$ cat src/rtl/mem_stage.sv
// Memory-access pipeline stage: EX/MEM -> data memory (req/ack) -> MEM/WB; 1 cycle for non-memory ops.
// Memory ops stall upstream for ack-delay+2 cycles; an access with no ack is aborted after TIMEOUT_CYC cycles.
module mem_stage #(
   parameter int unsigned TIMEOUT_CYC = 255
) (
   input  logic        clk_i,
   input  logic        start_i,
   input  logic        RegWrite_i,
   input  logic        MemToReg_i,
   input  logic [1:0]  MemRead_i,
   input  logic [1:0]  MemWrite_i,
   input  logic [31:0] ALUdata_i,
   input  logic [31:0] WriteData_i,
   input  logic [4:0]  RegAddr_i,
   output logic        mem_req_o,
   output logic        mem_we_o,
   output logic [31:0] mem_addr_o,
   output logic [3:0]  mem_be_o,
   output logic [31:0] mem_wdata_o,
   input  logic        mem_ack_i,
   input  logic [31:0] mem_rdata_i,
   output logic        stall_o,
   output logic        RegWrite_o,
   output logic        MemToReg_o,
   output logic [4:0]  RegAddr_o,
   output logic [31:0] ALUdata_o,
   output logic [31:0] MemData_o,
   output logic        error_o
);

   typedef enum logic [1:0] {IDLE, ACCESS, DONE} state_t;

   localparam logic [1:0] SZ_WORD = 2'd1;
   localparam logic [1:0] SZ_HALF = 2'd2;
   localparam logic [1:0] SZ_BYTE = 2'd3;
   localparam logic [7:0] TO_LAST = 8'(TIMEOUT_CYC - 1);

   state_t      state, state_nxt;
   logic        stall;
   logic        is_mem, illegal, misaligned, bad_op;
   logic [1:0]  acc_sz;
   logic [3:0]  st_be;
   logic [31:0] st_wdata;
   logic [1:0]  ld_sz, ld_off;
   logic [15:0] half_sel;
   logic [7:0]  byte_sel;
   logic [31:0] ld_ext;
   logic [31:0] rd_buf;
   logic [7:0]  to_cnt;
   logic        timeout;
   logic        kill_rw;

   // Access classification of the instruction currently in EX/MEM
   always_comb begin
      is_mem     = (MemRead_i != 2'd0) || (MemWrite_i != 2'd0);
      illegal    = (MemRead_i != 2'd0) && (MemWrite_i != 2'd0);
      acc_sz     = (MemRead_i != 2'd0) ? MemRead_i : MemWrite_i;
      misaligned = ((acc_sz == SZ_WORD) && (ALUdata_i[1:0] != 2'd0)) ||
                   ((acc_sz == SZ_HALF) && ALUdata_i[0]);
      bad_op     = is_mem && (illegal || misaligned);
   end

   always_comb begin
      st_be    = 4'b1111;
      st_wdata = 32'd0;
      case (MemWrite_i)
         SZ_WORD: begin
            st_be    = 4'b1111;
            st_wdata = WriteData_i;
         end
         SZ_HALF: begin
            st_be    = 4'b0011 << {ALUdata_i[1], 1'b0};
            st_wdata = {2{WriteData_i[15:0]}};
         end
         SZ_BYTE: begin
            st_be    = 4'b0001 << ALUdata_i[1:0];
            st_wdata = {4{WriteData_i[7:0]}};
         end
         default: begin
            st_be    = 4'b1111;
            st_wdata = 32'd0;
         end
      endcase
   end

   // Lane select uses the latched offset; stores latch ld_sz = 0 and so buffer zero
   always_comb begin
      half_sel = ld_off[1] ? mem_rdata_i[31:16] : mem_rdata_i[15:0];
      case (ld_off)
         2'd0:    byte_sel = mem_rdata_i[7:0];
         2'd1:    byte_sel = mem_rdata_i[15:8];
         2'd2:    byte_sel = mem_rdata_i[23:16];
         default: byte_sel = mem_rdata_i[31:24];
      endcase
      case (ld_sz)
         SZ_WORD: ld_ext = mem_rdata_i;
         SZ_HALF: ld_ext = {{16{half_sel[15]}}, half_sel};
         SZ_BYTE: ld_ext = {{24{byte_sel[7]}}, byte_sel};
         default: ld_ext = 32'd0;
      endcase
   end

   assign timeout = (to_cnt == TO_LAST);

   always_comb begin
      state_nxt = state;
      stall     = 1'b0;
      case (state)
         IDLE: begin
            if (is_mem && !bad_op) begin
               stall     = 1'b1;
               state_nxt = ACCESS;
            end
         end
         ACCESS: begin
            stall = 1'b1;
            if (mem_ack_i || timeout) begin
               state_nxt = DONE;
            end
         end
         DONE: begin
            state_nxt = IDLE;
         end
         default: begin
            state_nxt = IDLE;
         end
      endcase
   end

   // Gated so every output reads 0 while reset is held
   assign stall_o = stall & start_i;

   always_ff @(posedge clk_i or negedge start_i) begin
      if (!start_i) begin
         state       <= IDLE;
         mem_req_o   <= 1'b0;
         mem_we_o    <= 1'b0;
         mem_addr_o  <= 32'd0;
         mem_be_o    <= 4'd0;
         mem_wdata_o <= 32'd0;
         RegWrite_o  <= 1'b0;
         MemToReg_o  <= 1'b0;
         RegAddr_o   <= 5'd0;
         ALUdata_o   <= 32'd0;
         MemData_o   <= 32'd0;
         error_o     <= 1'b0;
         ld_sz       <= 2'd0;
         ld_off      <= 2'd0;
         rd_buf      <= 32'd0;
         to_cnt      <= 8'd0;
         kill_rw     <= 1'b0;
      end else begin
         state   <= state_nxt;
         error_o <= 1'b0;
         case (state)
            IDLE: begin
               if (!is_mem || bad_op) begin
                  RegWrite_o <= RegWrite_i & ~bad_op;
                  MemToReg_o <= MemToReg_i;
                  RegAddr_o  <= RegAddr_i;
                  ALUdata_o  <= ALUdata_i;
                  MemData_o  <= 32'd0;
                  error_o    <= bad_op;
               end else begin
                  mem_req_o   <= 1'b1;
                  mem_we_o    <= (MemWrite_i != 2'd0);
                  mem_addr_o  <= {ALUdata_i[31:2], 2'b00};
                  mem_be_o    <= st_be;
                  mem_wdata_o <= st_wdata;
                  ld_sz       <= MemRead_i;
                  ld_off      <= ALUdata_i[1:0];
                  to_cnt      <= 8'd0;
                  kill_rw     <= 1'b0;
                  RegWrite_o  <= 1'b0;
                  MemToReg_o  <= 1'b0;
               end
            end
            ACCESS: begin
               RegWrite_o <= 1'b0;
               MemToReg_o <= 1'b0;
               if (mem_ack_i) begin
                  mem_req_o <= 1'b0;
                  rd_buf    <= ld_ext;
               end else if (timeout) begin
                  mem_req_o <= 1'b0;
                  rd_buf    <= 32'd0;
                  error_o   <= 1'b1;
                  kill_rw   <= 1'b1;
               end else begin
                  to_cnt <= to_cnt + 8'd1;
               end
            end
            DONE: begin
               RegWrite_o <= RegWrite_i & ~kill_rw;
               MemToReg_o <= MemToReg_i;
               RegAddr_o  <= RegAddr_i;
               ALUdata_o  <= ALUdata_i;
               MemData_o  <= rd_buf;
            end
            default: begin
               mem_req_o <= 1'b0;
            end
         endcase
      end
   end

endmodule

$ cat config.mk
export PLATFORM = ihp-sg13g2
export DESIGN_NAME = mem_stage
export DESIGN_NICKNAME = d
export VERILOG_FILES = /design/src/rtl/mem_stage.sv
export SDC_FILE = /design/constraint.sdc
export NUM_CORES = 1
export LEC_CHECK = 0
export BUFFER_PORTS_ARGS = -buffer_cell sg13g2_buf_4
export CAP_MARGIN = 25
export CORE_MARGIN = 20
export CORE_UTILIZATION = 30
export CTS_BUF_LIST = sg13g2_buf_8
export CTS_CLUSTER_DIAMETER = 60
export DETAILED_ROUTE_END_ITERATION = 7
export GPL_TIMING_DRIVEN = 0
export PLACE_DENSITY = 0.47
export SLEW_MARGIN = 20
export SYNTH_ARGS = -nofsm -noshare
export SYNTH_HDL_FRONTEND = slang
export SYNTH_SLANG_ARGS = --single-unit
$ cat constraint.sdc
create_clock -name clk_i -period 1.8 [get_ports clk_i]
set_input_delay 0.36 -clock clk_i [delete_from_list [all_inputs] [get_ports clk_i]]
set_output_delay 0.36 -clock clk_i [all_outputs]
set_load 0.05 [all_outputs]
Yosys cells after proc, flatten, opt, wreduce, memory -nomap -nowiden. Cells that the tools add are included.

Output and inout port bits: 143. Flip-flop bits (word level): 187.

Bitwise operators: 7. Reductions and logical operators: 28. Multiplexer cells: 39. Eq/ne operators: 21. Shifts and indexed selects: 2. Add/subtract/negate cells: 1.

Operators by type and width (number): $pmux 32 s3 (2); $mux 32 (4); $pmux 32 s2 (2); $mux 8 (3); $pmux 8 s3 (1); $mux 16 (1); $pmux 8 s2 (1); $eq 2x2->1 const B (7); $ne 2x2->1 const B (7); $mux 1 (12); $reduce_bool 2->1 (6); $eq 2x1->1 const B (5); $pmux 5 s2 (1); $pmux 1 s3 (3); $add 8x1->8 const B (1); $eq 8x8->1 const B (1); $pmux 4 s2 (1); $reduce_and 2->1 (4); $reduce_and 4->1 (2); $mux 2 (3); $pmux 1 s2 (3); $logic_and 1x1->1 (5); $logic_or 1x1->1 (5); $mux 5 (1); other kinds (10) (17).

Depth between registers and ports, before layout. Gate-level depths: netlist (run 1).

Depth in word-level cells: 12. Depth in mapped cells: 9. Gate-level depth less buffers: 6.

Least setup slack after synthesis (run 1). OpenSTA, ideal clock, no wires.

Path kind: input to output. Start point: input MemWrite_i[0]. End point: output stall_o. Buffers on the path: 1. Stages: 5. Data arrival time: 1.221 ns. Slack: 0.219 ns. Cell sequence: or2_1 -> buf_2 -> a21oi_2 -> nor3_2 -> nor3_1.

Word-level cells in the longest chain between the ends: 11. Elaborated cells on any way between the ends: 16. Those cells by class: eq/ne: 2; mux: 3; bitwise: 1; reduce/logical: 10.

RTL lines: start: declaration (RTL line 11) `input logic [1:0] MemWrite_i,`; $mux 2 (RTL line 57) `acc_sz = (MemRead_i != 2'd0) ? MemRead_i : MemWrite_i;`; $eq 2x1->1 or $eq 2x2->1 (tied branches) (RTL line 58, 59); $logic_and 1x1->1 (on tied branches) (RTL line 58, 59); $logic_or 1x1->1 (RTL line 58) `misaligned = ((acc_sz == SZ_WORD) && (ALUdata_i[1:0] != 2'd0)) ||`; $logic_or 1x1->1 (RTL line 60) `bad_op = is_mem && (illegal || misaligned);`; $logic_and 1x1->1 (RTL line 60); $logic_not 1->1 (RTL line 110) `if (is_mem && !bad_op) begin`; $logic_and 1x1->1 (*) (RTL line 110); $mux 1 (*) (RTL line 110); $pmux 1 s2 (*) (RTL line 108) `case (state)`; $and 1x1->1 (*) (RTL line 131) `assign stall_o = stall & start_i;`; end: declaration (RTL line 22) `output logic stall_o,`.

Mark *: on every way between the ends. The rest lies on a longest branch, timed or not.

Final worst setup path (run 1).
Start point: input start_i. End point: output stall_o.

Word-level cells in the longest chain between the ends: 1.

RTL lines: start: declaration (RTL line 7) `input logic start_i,`; $and 1x1->1 (RTL line 131).

No other way between the ends.

==> results of run 1 <==
==> cell type report <==
| cell class | count | area [um^2] | area share (%) |
|---|---|---|---|
| clock buffers | 49 | 1160 | 5.52 |
| flip-flops and latches | 187 | 9160 | 43.8 |
| inverters | 62 | 337 | 1.61 |
| plain buffers | 56 | 853 | 4.07 |
| repair buffers | 325 | 4180 | 20.0 |
| multi-input cells | 467 | 5200 | 24.8 |
| tie cells | 2 | 14.5 | 0.0694 |
| clock inverters | 5 | 27.2 | 0.130 |
==> critical path: stages <==
cell	delay (ns)
buf_4	0.09
buf_1	0.20
buf_1	0.19
buf_2	0.18
inv_1	0.05
nor3_1	0.11
buf_4	0.16
==> flip-flops by register name, indices dropped and copies added (netlist names), 2 cells and up <==
signal,cells
MemData_o,32
ALUdata_o,32
to_cnt,8
rd_buf,32
ld_sz,2
mem_addr_o,30
state,2
mem_wdata_o,32
ld_off,2
mem_be_o,4
RegAddr_o,5
==> placed cells by master, fill, tap and decap left out, types with 21 or more instances in the layout <==
cell	n
o21ai_1	102
inv_1	67
dfrbpq_1	187
buf_1	91
mux2_1	83
buf_8	59
a22oi_1	59
nand2_1	123
buf_2	21
buf_4	253
==> worst paths after layout <==
check / from / endpoint / slack (ns) / cells after the start
min in group asynchronous: start_i / mem_wdata_o[25] / 0.50 / 2
worst min-delay path: mem_rdata_i[4] / rd_buf[4] / 0.22 / 3
worst max register to register: state[0] / rd_buf[26] / 0.15 / 10
worst min register to register: rd_buf[14] / MemData_o[14] / 0.28 / 2
worst max-delay path: start_i / stall_o / 0.10 / 7
max in group asynchronous: start_i / MemData_o[28] / 0.62 / 5
==> kinds of logic after synthesis <==
family | synth area share [%]
mux | 11.6
flops | 58.9
simple gates | 9.61
buf+inv | 7.65
other cells | 0.0467
xor+xnor | 0.0933
compound gates | 12.1
==> what timing repair did <==
item / CTS / global route
setup endpoints to repair: 24 / 26
setup buffers: 0 / 0
gates resized for setup: 1 / 6
==> per-layer routing <==
metal / share of wire [%] / up-vias / global-route usage (%)
Metal5: 0.037 / - / 0
Metal4: 0.96 / 4 / 0.0299
Metal3: 52 / 71 / 14.7
Metal2: 47 / 3243 / 16.8
Metal1: - / 3571 / -
==> through the flow <==
stage	utilization [%]	TNS, ns
floorplan	-	0
CTS	41.2	0
finish	41.2	0
detailed placement	38.9	-23.19
global placement	37.8	-15.41
global route	41.2	0
==> power breakdown <==
group / total [mW] / internal (mW) / switching, mW
registers: 8.53 / 7.92 / 0.614
logic: 6.91 / 2.91 / 4.00
clock network: 3.27 / 2.00 / 1.27
==> flow_summary.yaml, run 1 <==
status:
  outcome: "finished with violations"
  violations: "fanout limit"
synthesis:
  synth_common_cells: "dfrbpq_1 (187), nand2_1 (123), o21ai_1 (102)"
  synth_top_area_share_pct: 58.9
  ys_seq_area_share_pct: 58.9
  synth_top_area_cell: "dfrbpq_1"
  synth_area_um2: 15600
  synthFlopType: "dfrbpq_1"
  synth.distinct_cells: 35
  synth_area_leaders: "dfrbpq_1 (59%), mux2_1 (9.7%), o21ai_1 (5.9%), nand2_1 (5.7%), a22oi_1 (4.1%)"
  synth_area_per_cell_um2: 20.1
  yosysWarnings: 1
  syn_inst: 773
  synth-seq-cells: 187
  synth_most_common_cell: "dfrbpq_1"
placed_design:
  placed_cells: 1099
  port_buffers: 249
  place_area_um2: 19700
  gp_congestion: 0.585
  dp_hpwl_um: 34500
  dp_slack_ns: -0.503
worst_setup_path:
  cp_max_fo: 8
  crit_required_ns: 1.44
  critPathCaptureType: "primary output"
  path_class: "primary input to primary output"
  cp.arrival_ns: 1.34
  cp-start-kind: "primary input"
drt:
  dr_wl_metal4_um: 418
  wl_metal3_um: 22500
  wl_per_cell_um: 37.6
  dr.pass1.iters: 4
  ant_nets: 0
  drtIter0Drc: 290
  metal2Wirelength_um: 20500
  vias: 6889
  drc: 0
  postRouteWirelength_um: 43400
  vias_per_cell: 5.97
clock_tree:
  clock_latency_ns: 0.30
  ctsRootBufferMaster: "buf_8"
  htreeDepth: 5
  clk_pin_slew_worst_paths_ns: 0.03
  cts_buffers: 49
  hold_buffers: 0
  cts_sinks: 187
  cts_buffer_depth: 3
  cts_tree: "built"
cells_and_area:
  antenna_cells: 0
  final_nets: 1260
  nFillCells: 3106
  finalInstanceArea_um2: 20900
  layout.cells.non_filler: 1153
  drive_above_1_share_pct: 30.3
  syn_to_final_growth_pct: 34.5
sta:
  slew_viol_final: 0
  hold_violations: 0
  finalSetupViolations: 0
  fin_crit_sh_pct: 94.2
  drv_fanout: 1
  setup_slack_ns: 0.105
  slew_headroom_pct: 87.0
  finalCriticalPeriod_ns: 1.70
  worst_slew_pin_slew_ns: 0.325
  rsz0062_at_grt: "no"
  worst_hold_slack_ns: 0.216
  max_freq_mhz: 590
  finClkSkew_ns: 0.00645
floorplan:
  die_area_um2: 71700
  rows: 59
  num_tap_cells: 0
  design.core.area_um2: 50700
  die_w_um: 268
  ios: 253
  dieHeight_um: 268
  start_util_pct: 30.7
global_routing:
  antenna_found_initial: 0
  grt_pass1_wl_um: 62400
  grt_max_degree: 17
  grt-ovfl-total: 0
  grt_pass1_vias: 7836
  grtUsageTotal_pct: 7.86
min_path:
  hp-class: "primary input to register"
pwr:
  p_total_mw: 18.7
  powerDensity_nw_per_um2: 894
  p_leak_nw: 2020
  vdd_drop_max_v: 0.00795
flow_run:
  drv_cap: 0
(Power assumes the default switching activity.)
==> run 2: changes to the inputs <==
--- a/config.mk
+++ b/config.mk
@@ -8,12 +8,12 @@
 export BUFFER_PORTS_ARGS = -buffer_cell sg13g2_buf_4
 export CAP_MARGIN = 25
 export CORE_MARGIN = 20
-export CORE_UTILIZATION = 30
+export CORE_UTILIZATION = 23
 export CTS_BUF_LIST = sg13g2_buf_8
 export CTS_CLUSTER_DIAMETER = 60
 export DETAILED_ROUTE_END_ITERATION = 7
 export GPL_TIMING_DRIVEN = 0
-export PLACE_DENSITY = 0.47
+export PLACE_DENSITY = 0.37
 export SLEW_MARGIN = 20
 export SYNTH_ARGS = -nofsm -noshare
 export SYNTH_HDL_FRONTEND = slang
==> run 2 against run 1 <==
Register-to-register slack improved by 0.05 ns. The flow still finishes with violations (fanout limit). Sequential cell count unchanged. Via count down 0.51%. Maximum frequency up 5.0%. Critical path depth up 5.
==> flow_summary.yaml, run 2 (same netlist as run 1, synthesis figures left out) <==
status:
  outcome: "finished with violations"
  violations: "fanout limit"
clock_tree:
  hold_buffers: 0
  clock_latency_ns: 0.32
  ctsRootBufferMaster: "buf_8"
  clk_pin_slew_worst_paths_ns: 0.03
  cts_buffer_depth: 3
  cts_sinks: 187
  cts_buffers: 49
  cts_tree: "built"
  htreeDepth: 5
floorplan:
  die_w_um: 300
  ios: 253
  dieHeight_um: 300
  die_area_um2: 90100
  rows: 68
  design.core.area_um2: 66700
  num_tap_cells: 0
  start_util_pct: 23.3
global_routing:
  antenna_found_initial: 0
  grt_pass1_vias: 8005
  grtUsageTotal_pct: 6.86
  grt_max_degree: 17
  grt_pass1_wl_um: 66500
  grt-ovfl-total: 0
sta:
  finalSetupViolations: 0
  fin_crit_sh_pct: 89.7
  max_freq_mhz: 620
  setup_slack_ns: 0.186
  finalCriticalPeriod_ns: 1.61
  drv_fanout: 1
  worst_slew_pin_slew_ns: 0.371
  finClkSkew_ns: 0.00454
  final.setup.tns_ns: 0
  rsz0062_at_grt: "no"
  slew_headroom_pct: 85.2
  slew_viol_final: 0
  hold_violations: 0
  worst_hold_slack_ns: 0.204
min_path:
  hp-class: "primary input to register"
  hold_depth: 3
worst_setup_path:
  crit_required_ns: 1.99
  cp_max_fo: 8
  reg2reg_depth: 8
  path_class: "primary input to register"
  crit_chain: "buf_4 -> or2_1 -> buf_2 -> buf_2 -> a21oi_2 -> o21ai_1 -> buf_4 -> buf_8 -> buf_2 -> buf_8 -> buf_1 -> o21ai_1"
  path_common_cell: "buf_2"
  cp.arrival_ns: 1.81
  critPathCaptureType: "register"
  max_stage_delay_ns: 0.18
  cp_slowest_cell: "buf_2"
  cp-start-kind: "primary input"
placed_design:
  gp_congestion: 0.565
  port_buffers: 249
  dp_slack_ns: -0.521
  placed_cells: 1099
  dp_hpwl_um: 37600
  place_area_um2: 19700
drt:
  dr.pass1.iters: 4
  drc: 0
  drtIter0Drc: 194
  ant_nets: 0
  postRouteWirelength_um: 46600
  wl_per_cell_um: 40.3
  vias_per_cell: 5.93
  vias: 6854
cells_and_area:
  syn_to_final_growth_pct: 34.7
  layout_common_cells: "buf_4 (254), dfrbpq_1 (187), nand2_1 (123)"
  drive_above_1_share_pct: 30.4
  antenna_cells: 0
  finalInstanceArea_um2: 21000
  final_nets: 1262
  final_util_pct: 31.4
  final_common_cell: "buf_4"
  layout.cells.non_filler: 1155
flow_run:
  drv_cap: 0
pwr:
  p_leak_nw: 3020
  p_total_mw: 18.8
  vdd_drop_max_v: 0.0344
  powerDensity_nw_per_um2: 896
[run 2: power by group]
group / switching, mW / internal (mW)
clock network: 1.26 / 2.00
logic: 4.06 / 2.92
registers: 0.613 / 7.92
total: 5.93 / 12.8
[run 2: timing repair]
item / 4_1_cts / 5_1_grt
setup buffers: 0 / 2
endpoints found under the setup margin: 25 / 33
resized for setup: 4 / 5
pin swaps: 0 / 2
[run 2: cell type report]
class | count | area [um^2]
Buffer | 56 | 853
Clock buffer | 49 | 1160
Clock inverter | 5 | 27.2
Fill cell | 4365 | 45800
Inverter | 62 | 337
Multi-Input combinational cell | 467 | 5200
Sequential cell | 187 | 9160
Tie cell | 2 | 14.5
Timing Repair Buffer | 327 | 4200
[run 2: path summary, 6_finish.rpt]
| path | from | to | slack, ns |
|---|---|---|---|
| worst max register to register | ld_off[1] | rd_buf[7] | 0.20 |
| worst min register to register | rd_buf[11] | MemData_o[11] | 0.28 |
| worst min-delay path | mem_rdata_i[5] | rd_buf[5] | 0.20 |
| min in group asynchronous | start_i | mem_wdata_o[5] | 0.52 |
| worst max-delay path | MemWrite_i[0] | mem_wdata_o[24] | 0.19 |
| max in group asynchronous | start_i | mem_wdata_o[19] | 0.65 |
[run 2: worst max-delay path, delay by kind of cell]
family,cells,cell delay [ns]
buffers and inverters,8,1.07
AOI/OAI and AO/OA,3,0.30
and+or+nand+nor,1,0.07
[run 2: layer usage]
metal / track usage [%] / vias up / routed length (um) / share of wire [%]
Metal1: - / 3577 / - / -
Metal2: 15.1 / 3221 / 22400 / 48
Metal3: 12.5 / 54 / 23800 / 51
Metal5: 0 / - / 1 / 0.0021
Metal4: 0.0478 / 2 / 386 / 0.83
==> run 3: changes to the inputs <==
--- a/config.mk
+++ b/config.mk
@@ -11,6 +11,7 @@
 export CORE_UTILIZATION = 23
 export CTS_BUF_LIST = sg13g2_buf_8
 export CTS_CLUSTER_DIAMETER = 60
+export CTS_CLUSTER_SIZE = 4
 export DETAILED_ROUTE_END_ITERATION = 7
 export GPL_TIMING_DRIVEN = 0
 export PLACE_DENSITY = 0.37
==> constraint.sdc (replaced) <==
create_clock -name clk_i -period 1.6 [get_ports clk_i]
set_input_delay 0.32 -clock clk_i [delete_from_list [all_inputs] [get_ports clk_i]]
set_output_delay 0.32 -clock clk_i [all_outputs]
set_load 0.05 [all_outputs]
==> run 3 against run 2 <==
The flow still finishes with violations (fanout limit). Register-to-register slack got worse by 0.07 ns. Non-clock buffer count fell by 2. Sequential cell count did not move. Combinational power rose by 13%. Critical path type is now primary input to primary output. Largest cell class unchanged.
==> flow_summary.yaml, run 3 (same netlist as run 1, synthesis figures left out) <==
sta:
  finalSetupViolations: 0
  hold_violations: 0
  finalCriticalPeriod_ns: 1.49
  slew_viol_final: 0
  rsz0062_at_grt: "no"
  drv_fanout: 1
  final.setup.tns_ns: 0
  fin_crit_sh_pct: 92.9
  setup_slack_ns: 0.114
  slew_headroom_pct: 85.6
  max_freq_mhz: 673
  finClkSkew_ns: 0.00451
  worst_slew_pin_slew_ns: 0.362
min_path:
  hp-start: "mem_rdata_i[5]"
  hold_depth: 3
  hp-class: "primary input to register"
  holdPathEnd: "rd_buf[5]"
worst_setup_path:
  crit_required_ns: 1.28
  cp-start-kind: "primary input"
  path_class: "primary input to primary output"
  cp.arrival_ns: 1.17
  r2r_start: "state[0]"
  reg2reg_depth: 10
  r2r-end: "rd_buf[26]"
  critPathCaptureType: "primary output"
  cp_max_fo: 8
  timing.reg2reg.setup_slack_ns: 0.13
drt:
  ant_nets: 0
  vias: 6848
  drc: 0
  wl_per_cell_um: 40.4
  drtIter0Drc: 212
  vias_per_cell: 5.94
  postRouteWirelength_um: 46600
  dr.pass1.iters: 4
cells_and_area:
  drive_above_1_share_pct: 31.1
  finalInstanceArea_um2: 21000
  final_common_cell: "buf_4"
  layout_common_cells: "buf_4 (255), dfrbpq_1 (187), nand2_1 (123)"
  multi_input_area_um2: 5200
  regArea_um2: 9160
  syn_to_final_growth_pct: 34.8
  nFillCells: 4360
  final_util_pct: 31.4
  final_nets: 1260
  antenna_cells: 0
pwr:
  powerDensity_nw_per_um2: 1010
  vdd_drop_max_v: 0.0382
  p_leak_nw: 3020
floorplan:
  start_util_pct: 23.3
  die_w_um: 300
  ios: 253
  die_area_um2: 90100
  rows: 68
  design.core.area_um2: 66700
  dieHeight_um: 300
  num_tap_cells: 0
global_routing:
  grtUsageTotal_pct: 6.86
  grt_max_degree: 17
  grt_pass1_vias: 8004
  antenna_found_initial: 0
  grt_pass1_wl_um: 66500
  grt-ovfl-total: 0
status:
  outcome: "finished with violations"
  violations: "fanout limit"
clock_tree:
  cts_tree: "built"
  ctsRootBufferMaster: "buf_8"
  cts_buffer_depth: 3
  clock_latency_ns: 0.32
  cts_buffers: 49
  htreeDepth: 5
  cts_sinks: 187
  clk_pin_slew_worst_paths_ns: 0.03
placed_design:
  dp_slack_ns: -0.681
  dp_hpwl_um: 37600
  gp_congestion: 0.565
  port_buffers: 249
  place_area_um2: 19700
flow_run:
  drv_cap: 0
-- run 3: changes by cell type in the layout (fill, tap and decap cells not counted), sizes merged --
cell / delta
buf: -2
-- run 3: through the flow --
step,power (mW),hold WS (ns),instances
2_1_floorplan,14.4,0.262,774
3_3_place_gp,17.5,0.274,1023
3_5_place_dp,17.7,0.276,1099
4_1_cts,21.4,0.136,1153
5_1_grt,22.1,0.136,1153
6_report,21.1,0.163,1153
-- run 3: worst max path at each step --
stage	start	to	slack, ns	cells past startpoint
finish	MemWrite_i[0]	stall_o	0.11	8
global route	state[1]	mem_wdata_o[9]	0.005	10
detailed placement	MemWrite_i[0]	mem_wdata_o[23]	-0.68	12
global placement	start_i	stall_o	-0.65	4
CTS	state[1]	mem_wdata_o[24]	0.02	10
floorplan	MemWrite_i[0]	stall_o	0.1	5
-- run 3: area by class of cell --
cell class	instances	share of cell area (%)
sequential	187	43.7
multi-input combinational	467	24.8
timing repair buffer	325	20.1
clock buffer	49	5.51
buffer	56	4.11
inverter	62	1.61
clock inverter	5	0.130
tie	2	0.0692
-- run 3: critical path, stage by stage --
cell and delay, ns:
buf_4 0.07, or2_1 0.10, buf_2 0.09, buf_4 0.11, a21oi_2 0.10, nor3_2 0.09, nor3_1 0.11, buf_4 0.16
-- run 3: power breakdown --
part / total, mW / switching [mW] / internal [mW]
clock: 3.67 / 1.42 / 2.25
combinational: 7.87 / 4.57 / 3.30
sequential: 9.59 / 0.687 / 8.91
-- run 3: routing by layer --
metal   track usage [%]  routed length (um)  up-vias  share of wire, %
Metal5                0                  14        -             0.030
Metal4           0.0478                 266        2              0.57
Metal3             12.6               23800       49                51
Metal2             15.0               22600     3222                48
Metal1                -                   -     3575                 -
-- run 3: timing repair --
item,CTS,global route
gates resized for setup,11,10
endpoints found under the setup margin,87,58
pin swaps,2,0
setup buffers,1,0
hold buffers,0,0
